**src/rtl/unary_bitstream_gen.sv**
```systemverilog
// Multi-channel LFSR-driven unary/stochastic bitstream generator with a valid/ready stream port.
// Optional per-channel ones counters are built when UBG_POPCOUNT_EN is defined.
module unary_bitstream_gen #(
  parameter int                LFSR_W     = 13,
  parameter logic [LFSR_W-1:0] TAPS       = 13'h100D,
  parameter int                CHANNELS   = 4,
  parameter int                STREAM_LEN = 8192,
  parameter int                ROT_STEP   = 0,
  localparam int               IDX_W      = (STREAM_LEN > 1) ? $clog2(STREAM_LEN) : 1
) (
  input  logic                         clk,
  input  logic                         rst_n,
  input  logic                         start,
  input  logic [LFSR_W-1:0]            seed_in,
  input  logic [CHANNELS*LFSR_W-1:0]   scalar_in,
  output logic                         busy,
  output logic                         done,
  output logic                         bs_valid,
  input  logic                         bs_ready,
  output logic [CHANNELS-1:0]          bs_out,
`ifdef UBG_POPCOUNT_EN
  output logic [IDX_W-1:0]             bit_idx,
  output logic [CHANNELS*($clog2(STREAM_LEN)+1)-1:0] ones_cnt
`else
  output logic [IDX_W-1:0]             bit_idx
`endif
);

  typedef enum logic [1:0] {S_IDLE, S_RUN, S_DONE} state_t;

  state_t                            state_q, state_d;
  logic [LFSR_W-1:0]                 lfsr_q;
  logic [LFSR_W-1:0]                 lfsr_next;
  logic [CHANNELS-1:0][LFSR_W-1:0]   scalar_q;
  logic [IDX_W-1:0]                  idx_q;
  logic [CHANNELS-1:0]               raw_bits;
  logic                              accept;
  logic                              xfer;
  logic                              last_bit;

  assign accept    = (state_q == S_IDLE) && start;
  assign xfer      = (state_q == S_RUN) && bs_ready;
  assign last_bit  = (idx_q == IDX_W'(STREAM_LEN - 1));
  assign lfsr_next = {lfsr_q[LFSR_W-2:0], ^(lfsr_q & TAPS)};
  assign bit_idx   = idx_q;

  // State register
  // NOTE: sequential state uses non-blocking assignments so every flop samples pre-edge values.
  always_ff @(posedge clk) begin
    if (!rst_n) state_q <= S_IDLE;
    else        state_q <= state_d;
  end

  // Next-state logic
  // NOTE: state_d gets a default before the case so no path leaves it unassigned (no latch).
  always_comb begin
    state_d = state_q;
    case (state_q)
      S_IDLE:  if (start) state_d = S_RUN;
      S_RUN:   if (bs_ready && last_bit) state_d = S_DONE;
      S_DONE:  state_d = S_IDLE;
      default: state_d = S_IDLE;
    endcase
  end

  // Output logic: everything derives from registered state, never from the handshake inputs.
  always_comb begin
    busy     = (state_q == S_RUN);
    bs_valid = (state_q == S_RUN);
    done     = (state_q == S_DONE);
    bs_out   = (state_q == S_RUN) ? raw_bits : '0;
  end

  // NOTE: the scalar bank is reset too; it is small and a clean zero keeps bs_out defined after reset.
  always_ff @(posedge clk) begin
    if (!rst_n) begin
      lfsr_q   <= LFSR_W'(1);
      scalar_q <= '0;
      idx_q    <= '0;
    end else if (accept) begin
      lfsr_q   <= (seed_in == '0) ? LFSR_W'(1) : seed_in;
      scalar_q <= scalar_in;
      idx_q    <= '0;
    end else if (xfer) begin
      lfsr_q   <= lfsr_next;
      idx_q    <= idx_q + IDX_W'(1);
    end
  end

  // Channel c compares against the shared LFSR rotated left by a fixed per-channel amount.
  for (genvar c = 0; c < CHANNELS; c++) begin : g_chan
    localparam int ROT = (c * ROT_STEP) % LFSR_W;
    logic [2*LFSR_W-1:0] dbl;
    logic [LFSR_W-1:0]   rot_sample;
    assign dbl         = {lfsr_q, lfsr_q};
    assign rot_sample  = dbl[2*LFSR_W-1-ROT -: LFSR_W];
    assign raw_bits[c] = (scalar_q[c] > rot_sample);
  end

`ifdef UBG_POPCOUNT_EN
  localparam int CNT_W = $clog2(STREAM_LEN) + 1;
  logic [CHANNELS-1:0][CNT_W-1:0] cnt_q;

  always_ff @(posedge clk) begin
    if (!rst_n || accept) begin
      cnt_q <= '0;
    end else if (xfer) begin
      for (int c = 0; c < CHANNELS; c++) cnt_q[c] <= cnt_q[c] + CNT_W'(raw_bits[c]);
    end
  end

  assign ones_cnt = cnt_q;
`endif

endmodule

```
**config.mk**
```make
export PLATFORM = ihp-sg13g2
export DESIGN_NAME = unary_bitstream_gen
export DESIGN_NICKNAME = d
export VERILOG_FILES = /design/src/rtl/unary_bitstream_gen.sv
export SDC_FILE = /design/constraint.sdc
export NUM_CORES = 1
export LEC_CHECK = 0
export ABC_CLOCK_PERIOD_IN_PS = 1500
export BUFFER_PORTS_ARGS = -buffer_cell sg13g2_buf_4
export CAP_MARGIN = 40
export CORE_ASPECT_RATIO = 1.5
export CORE_MARGIN = 17
export CORE_UTILIZATION = 35
export CTS_CLUSTER_DIAMETER = 80
export DETAILED_ROUTE_END_ITERATION = 8
export RECOVER_POWER = 100
export SLEW_MARGIN = 10
export SYNTH_ARGS = -nofsm -noshare
export SYNTH_HDL_FRONTEND = slang
export SYNTH_SLANG_ARGS = --single-unit
```
**constraint.sdc**
```tcl
create_clock -name clk -period 1.5 [get_ports clk]
set_input_delay 0.15 -clock clk [delete_from_list [all_inputs] [get_ports clk]]
set_output_delay 0.15 -clock clk [all_outputs]
set_load 0.01 [all_outputs]
```
==> impl_metrics.json, run 1 <==
{
  "outcome": "finished with violations",
  "violations": "fanout limit, setup timing",
  "wl_per_cell_um": 23.5,
  "synth_top_cell_by_area": "dfrbpq_1",
  "ys_ff_latch": 80,
  "nFillCells": 1504,
  "finalCritPeriodShare": 1.03,
  "clk_pin_slew_worst_paths_ns": 0.03,
  "final_cell_mix": "104 x nand2_1, 91 x nand2b_1, 90 x a21oi_1, 80 x tiehi, 73 x buf_4",
  "numCtsBuffers": 17,
  "slew_violations": 0,
  "grt-busiest-layer": "Metal2",
  "startpoint_type": "flop",
  "cap_violations": 0,
  "use_metal3": 0.108,
  "ir_drop_mv": 14.0,
  "antenna_found_initial": 0,
  "fmax_mhz": 645,
  "slowest_delay_ns": 0.23,
  "period_needed_ns": 1.55,
  "crit_path_end_kind": "output port",
  "synth_cells": 623,
  "synth_top_flop_cell": "dfrbpq_1",
  "fp.coreArea_um2": 24400,
  "drt_iter0_drc": 314,
  "ys_top_cells_by_area": "dfrbpq_1 44%, a21oi_1 9.5%, nand2b_1 9.5%",
  "relSlewSlack": 0.857,
  "portBuffers": 88,
  "first_global_vias": 4672,
  "skew_ns": 0.00640,
  "critical_path_class": "reg -> out",
  "grt_overflow": 0,
  "post-route-drc-count": 0,
  "die_x_um": 164,
  "critPathRequiredTime_ns": 1.35,
  "grt_pass1_wl_mm": 30.5,
  "hpwl_mm": 16.2,
  "start_util": 0.361,
  "root_buffer": "buf_8",
  "synth.distinct_cells": 30,
  "cts_sinks": 80,
  "power.total_mw": 6.10,
  "utilization": 0.486,
  "wirelength_mm": 19.9,
  "io_pins": 89,
  "grtUsagemetal2": 0.193,
  "crit_top_cell": "o21ai_1",
  "grt_use_metal4": 0.00277,
  "p_per_area_nw_per_um2": 514,
  "place.gp.congestion": 0.503,
  "p_leak_nw": 839,
  "area_growth_pct": 34.5,
  "min_path_type": "in -> reg",
  "syn_area_um2": 8810,
  "vias_per_cell": 5.47,
  "syn_avg_cell_area_um2": 14.1,
  "layout.nets": 916,
  "synth_top_area_frac": 0.445,
  "grt_max_degree": 17,
  "critPathSlowestCell": "dfrbpq_1",
  "antenna_cells": 0,
  "drv_fanout": 1,
  "timing.rr.start": "bit_idx[1]",
  "cp.arrival_ns": 1.40,
  "dr.pass1.iters": 4,
  "num_rows": 50,
  "critical_path.cell_chain": "buf_2 > nand2b_1 > o21ai_1 > a21oi_1 > o21ai_1 > o21ai_1 > a21oi_1 > buf_4",
  "min_from": "scalar_in[36]",
  "worst_pin_slew_ns": 0.359,
  "well_tap_count": 0,
  "clock_latency_ns": 0.30,
  "holdWs_ns": 0.0231,
  "die_area_um2": 37400,
  "critPathLaunch": "g_chan[0].rot_sample[8]",
  "antenna_left": 0,
  "drive_gt1_frac": 0.138,
  "yosys_warnings": 1,
  "finalSetupViolCount": 4,
  "ys_seq_area_frac": 0.445,
  "vias": 4625,
  "worst_slack_ns": -0.0512,
  "path_max_fanout": 7,
  "cts.htree.levels": 4,
  "cts_tree": "done",
  "layout_commonest_cell": "nand2_1",
  "grt.total_usage": 0.0738,
  "clk_path_buf_depth": 2,
  "rsz0062_at_grt": "true",
  "hold_violations": 0,
  "die_h_um": 228
}
-- per-layer routing --
metal   vias up  routed length [µm]
Metal5        -                   0
Metal3      120                7960
Metal1     2504                   -
Metal4        0                 978
Metal2     2001               10900
-- cell families after synthesis --
kind of cell,Yosys count,share of synthesized area
buffers and inverters,72,0.0591
XOR/XNOR,34,0.0560
AND/OR/NAND/NOR,302,0.293
AO/OA/AOI/OAI,134,0.147
flip-flops,80,0.445
other,1,0.000823
-- power breakdown --
| part | switching (mW) | internal [mW] |
|---|---|---|
| logic | 0.351 | 0.384 |
| registers | 0.0843 | 3.02 |
| clock network | 0.665 | 1.59 |
| total | 1.10 | 5.00 |
-- state kept, by name, summed over array words and instances, names as in the netlist --
| signal | cells |
|---|---|
| g_chan.rot_sample | 13 |
| bit_idx | 13 |
| scalar_q | 52 |
| state_q | 2 |
-- cells in the mapped netlist (all sizes together) (3+ instances only) --
master and instances:
nand2 104, a21oi 92, nand2b 92, dfrbpq 80, buf 41, nor2 32, inv 31, o21ai 22
xor2 22, nor2b 19, nand3 15, nand4 12, nor4 12, xnor2 12, a221oi 10, a22oi 7
nor3 6, and2 4, a21o 3
-- path summary, 6_finish.rpt --
path         slack [ns]  cells after the start      endpoint
max               -0.05                      8     bs_out[1]
min                0.02                      3  scalar_q[36]
max reg2reg        0.14                      5   bit_idx[12]
min reg2reg        0.31                      2  scalar_q[20]
-- through the flow --
stage	area [µm²]	setup TNS, ns	setup WS, ns	cells
after floorplan	9390	0	0.382	702
after global placement	10800	0	0.188	811
after detailed placement	10800	0	0.171	811
after CTS	11800	-0.148	-0.0549	839
after global routing	11900	-0.619	-0.176	845
final	11900	-0.123	-0.0512	845
-- cell type report --
type                       instances  area [µm²]  share of cell area
clock buffer                      17         749              0.0632
sequential                        80        3940               0.332
timing repair buffer             167        2000               0.168
tie                               80         581              0.0490
multi-input combinational        470        4420               0.373
inverter                          31         171              0.0144
-- worst max-delay path, delay by kind of cell, from the launching register on --
family,cells,cell delay (ns)
buf+inv,2,0.25
compound gates,5,0.54
flops,1,0.23
simple gates,1,0.09
-- timing repair --
item / in CTS / in global routing
endpoints found under the setup margin: 4 / 4
endpoints found under the hold margin: 7 / 4
setup buffers: 4 / 2
resized for setup: 28 / 4
hold buffers: 7 / 4
pin swaps: 10 / 7
No activity file was read; power rests on OpenSTA's default activity.
==> inputs of run 2 (changes only) <==
- CORE_ASPECT_RATIO: 1.5 -> unset
- PLACE_DENSITY: unset -> 0.61
- TNS_END_PERCENT: unset -> 5
==> run 2 against run 1 <==
Effect of this change:
- the run still ends with fanout limit, setup timing unresolved
- clock-buffer cell count stayed put
- critical path type unchanged
- first-iteration DRC count down 22%
- register-to-register slack barely moved
- largest power group unchanged
- die area down 0.60%
- flip-flop and latch count is the same
- clock skew shrank 0.0021 ns
==> impl_metrics.json, run 2 (same netlist as run 1, synthesis figures left out) <==
{
  "outcome": "finished with violations",
  "violations": "fanout limit, setup timing",
  "numPlacedInstances": 809,
  "critPathRequiredTime_ns": 1.35,
  "p_per_area_nw_per_um2": 512,
  "ir_drop_mv": 23.6,
  "start_util": 0.359,
  "cts.htree.levels": 4,
  "multi_input_area_um2": 4410,
  "final_cells": 856,
  "drt_iter0_drc": 244,
  "grt.total_usage": 0.0757,
  "clk_pin_slew_worst_paths_ns": 0.03,
  "cp.arrival_ns": 1.38,
  "grt_use_metal4": 0.000835,
  "use_metal3": 0.117,
  "wl_per_cell_um": 24.0,
  "antenna_found_initial": 0,
  "portBuffers": 88,
  "grtUsagemetal2": 0.193,
  "dr.pass1.iters": 5,
  "first_global_vias": 4851,
  "place.gp.congestion": 0.506,
  "relSlewSlack": 0.847,
  "dp_slack_ns": 0.149,
  "finalSetupViolCount": 4,
  "cts_tree": "done",
  "reg2reg_depth": 8,
  "period_needed_ns": 1.53,
  "post-route-drc-count": 0,
  "worst_pin_slew_ns": 0.383,
  "drv_fanout": 1,
  "numCtsBuffers": 17,
  "worst_slack_ns": -0.0317,
  "area_growth_pct": 36.6,
  "slew_violations": 0,
  "layout.nets": 927,
  "nFillCells": 1479,
  "min_path_type": "in -> reg",
  "clk_path_buf_depth": 2,
  "hpwl_mm": 16.5,
  "layout_commonest_cell": "nand2_1",
  "grt_max_degree": 17,
  "startpoint_type": "flop",
  "crit_path_end_kind": "output port",
  "fp.coreArea_um2": 24500,
  "place_area_um2": 10800,
  "p_leak_nw": 849,
  "vias": 4755,
  "cap_violations": 0,
  "hold_violations": 0,
  "path_max_fanout": 5,
  "cts_sinks": 80,
  "die_area_um2": 37100,
  "io_pins": 89,
  "power.total_mw": 6.17,
  "skew_ns": 0.00431,
  "well_tap_count": 0,
  "grt_pass1_wl_mm": 31.7,
  "die_h_um": 193,
  "grt-busiest-layer": "Metal2",
  "grt_overflow": 0,
  "critical_path_class": "reg -> out",
  "regArea_um2": 3940,
  "wirelength_mm": 20.5,
  "largest_reg_flops": 52,
  "min_path_cells": 3,
  "clock_latency_ns": 0.30,
  "num_rows": 41,
  "antenna_left": 0,
  "drive_gt1_frac": 0.148,
  "stdcell_area_um2": 12000,
  "rsz0062_at_grt": "true",
  "antenna_cells": 0,
  "root_buffer": "buf_8",
  "finalCritPeriodShare": 1.02,
  "vias_per_cell": 5.55,
  "fmax_mhz": 653,
  "top_register": "scalar_q",
  "die_x_um": 193,
  "utilization": 0.490,
  "final_cell_mix": "104 x nand2_1, 92 x nand2b_1, 89 x a21oi_1, 80 x tiehi, 74 x buf_4"
}
## run 2: layer usage
metal   up-vias  routed length [µm]
Metal5        -                  22
Metal1     2521                   -
Metal3      147                8830
Metal4        2                 836
Metal2     2085               10900
## run 2: repair_timing
| item | in CTS | in global routing |
|---|---|---|
| setup buffers | 9 | 0 |
| endpoints found under the hold margin | 2 | 19 |
| setup endpoints to repair | 4 | 4 |
| pin swaps | 16 | 0 |
| hold buffers | 2 | 19 |
| gates resized for setup | 39 | 0 |
## run 2: worst max-delay path, cell delays in order, from the launching register on
cell and delay, ns:
dfrbpq_2 0.23, buf_8 0.10, xor2_1 0.12, nor4_2 0.17, nand4_1 0.11, a221oi_1 0.11
or4_1 0.12, a21oi_2 0.04, buf_4 0.09
## run 2: cell type report
class,count,share of cell area
Sequential cell,80,0.328
Tie cell,80,0.0482
Inverter,31,0.0149
Clock buffer,17,0.0622
Timing Repair Buffer,178,0.181
Multi-Input combinational cell,470,0.366
## run 2: metrics by stage
stage	TNS [ns]	hold WS, ns
global placement	0	0.304
floorplan	0	0.214
global route	-0.617	0.00104
finish	-0.0884	0.0196
CTS	-0.0920	0.000348
detailed placement	0	0.306
## run 2: final timing paths
kind                                                from                  endpoint  slack, ns
worst max-delay path            g_chan[0].rot_sample[10]                 bs_out[3]      -0.03
worst min-delay path                       scalar_in[24]              scalar_q[24]       0.02
worst max register to register                state_q[1]  g_chan[0].rot_sample[10]       0.14
worst min register to register               bit_idx[12]                state_q[1]       0.31
## run 2: power breakdown
part	switching [mW]	total (mW)	internal, mW
combinational	0.360	0.762	0.402
sequential	0.0880	3.11	3.02
clock	0.697	2.29	1.60
==> inputs of run 3 (changes only) <==
- HOLD_SLACK_MARGIN: unset -> 0.12
==> run 3 against run 2 <==
Effect of this change:
- the run still ends with fanout limit, setup timing unresolved
- hold slack improved by 0.17 ns
- clock power barely moved
- power rose by 1.3%
- design area increased by 6.2%
- core utilization grew 3.1 points
- setup slack worse by 0.0075 ns
- non-clock buffer count grew 45
- maximum frequency down 0.49%
- largest cell class unchanged
- highest routed layer unchanged
==> impl_metrics.json, run 3 (same netlist as run 1, synthesis figures left out) <==
{
  "drv_fanout": 1,
  "hold_end": "state_q[1]",
  "min_from": "bs_ready",
  "min_path_type": "in -> reg",
  "fmax_mhz": 650,
  "reg2reg_depth": 8,
  "cap_violations": 0,
  "layout.nets": 972,
  "portBuffers": 88,
  "drive_gt1_frac": 0.145,
  "clk_path_buf_depth": 2,
  "skew_ns": 0.00534,
  "root_buffer": "buf_8",
  "cp.arrival_ns": 1.39,
  "p_per_area_nw_per_um2": 488,
  "grt_max_degree": 17,
  "finalCritPeriodShare": 1.03,
  "outcome": "finished with violations",
  "slew_violations": 0,
  "cts_tree": "done",
  "finalSetupViolCount": 4,
  "fp.coreArea_um2": 24500,
  "hpwl_mm": 16.5,
  "area_growth_pct": 45.1,
  "period_needed_ns": 1.54,
  "ir_drop_mv": 23.7,
  "die_x_um": 193,
  "first_global_vias": 5139,
  "timing.rr.start": "state_q[1]",
  "vias_per_cell": 5.41,
  "path_max_fanout": 5,
  "critical_path.cell_chain": "buf_8 > xor2_1 > nor4_2 > nand4_1 > a221oi_1 > or4_1 > a21oi_2 > buf_4",
  "num_rows": 41,
  "hold_violations": 0,
  "slowest_delay_ns": 0.23,
  "final_cell_mix": "104 x nand2_1, 92 x nand2b_1, 89 x a21oi_1, 80 x tiehi, 76 x buf_4",
  "start_util": 0.359,
  "rsz0062_at_grt": "true",
  "startpoint_type": "flop",
  "grt.total_usage": 0.0785,
  "tns_ns": -0.104,
  "die_area_um2": 37100,
  "antenna_cells": 0,
  "place.gp.congestion": 0.506,
  "nFillCells": 1439,
  "vias": 4878,
  "wl_per_cell_um": 23.3,
  "post-route-drc-count": 0,
  "clk_pin_slew_worst_paths_ns": 0.03,
  "power.total_mw": 6.24,
  "well_tap_count": 0,
  "crit_path_end_kind": "output port",
  "layout_commonest_cell": "nand2_1",
  "critPathRequiredTime_ns": 1.35,
  "wirelength_mm": 21.0,
  "violations": "fanout limit, setup timing",
  "critical_path_class": "reg -> out",
  "antenna_found_initial": 0,
  "p_leak_nw": 816,
  "die_h_um": 193,
  "clock_latency_ns": 0.30,
  "cts.htree.levels": 4,
  "grt_pass1_wl_mm": 33.2,
  "reg2reg_slack_ns": 0.03,
  "io_pins": 89,
  "drt_iter0_drc": 227,
  "critPathSlowestCell": "dfrbpq_2",
  "min_path_cells": 5,
  "dr.pass1.iters": 4,
  "largest_reg_flops": 52,
  "numCtsBuffers": 17,
  "antenna_left": 0,
  "worst_pin_slew_ns": 0.383,
  "r2r-end": "g_chan[0].rot_sample[0]",
  "top_register": "scalar_q",
  "worst_slack_ns": -0.0392,
  "cts_sinks": 80,
  "relSlewSlack": 0.847,
  "grt_overflow": 0,
  "utilization": 0.521
}
run 3: what timing repair did:
action / CTS / global route
hold endpoints to repair: 65 / 0
pin swaps: 16 / 1
setup buffers: 9 / 0
endpoints found under the setup margin: 4 / 5
resized for setup: 39 / 6
hold buffers: 66 / 0
run 3: final cells by class:
| cell class | instances | area (µm²) | share of cell area |
|---|---|---|---|
| flip-flops and latches | 80 | 3950 | 0.309 |
| clock buffers | 17 | 749 | 0.0586 |
| tie cells | 80 | 581 | 0.0454 |
| repair buffers | 223 | 2920 | 0.228 |
| inverters | 31 | 185 | 0.0145 |
| multi-input cells | 470 | 4410 | 0.345 |
run 3: stage by stage:
stage	setup slack (ns)	instance area, µm²	std cells	hold slack [ns]
after floorplan	0.382	9390	702	0.214
after global placement	0.164	10800	809	0.304
after detailed placement	0.149	10800	809	0.306
after CTS	-0.0285	12800	901	0.177
after global routing	-0.160	12800	901	0.201
final	-0.0392	12800	901	0.186
run 3: worst max-delay path by stage:
stage / start / to / slack, ns / cells after the start
after floorplan: g_chan[0].rot_sample[7] / bs_out[0] / 0.38 / 6
after CTS: g_chan[0].rot_sample[7] / bs_out[0] / -0.03 / 7
after global routing: g_chan[0].rot_sample[7] / bs_out[0] / -0.16 / 6
final: g_chan[0].rot_sample[10] / bs_out[3] / -0.04 / 8
after detailed placement: g_chan[0].rot_sample[10] / bs_out[3] / 0.15 / 8
after global placement: g_chan[0].rot_sample[7] / bs_out[0] / 0.16 / 6
run 3: where the power goes:
group	internal, mW	switching [mW]	total [mW]
clock	1.60	0.697	2.29
combinational	0.467	0.372	0.839
sequential	3.02	0.0876	3.11
total	5.09	1.16	6.24
run 3: critical path: cells and delay by family, from the launching register on:
kind / cells / cell delay [ns]
and+or+nand+nor: 3 / 0.41
DFF: 1 / 0.23
buffers and inverters: 2 / 0.19
AOI/OAI and AO/OA: 2 / 0.15
xor gates and xnor gates: 1 / 0.12
run 3: layer usage:
layer,vias up,routed length [µm],global-route usage
Metal1,2610,-,-
Metal2,2113,11300,0.201
Metal3,152,8810,0.120
Metal4,3,869,0.000835
Metal5,-,29,0
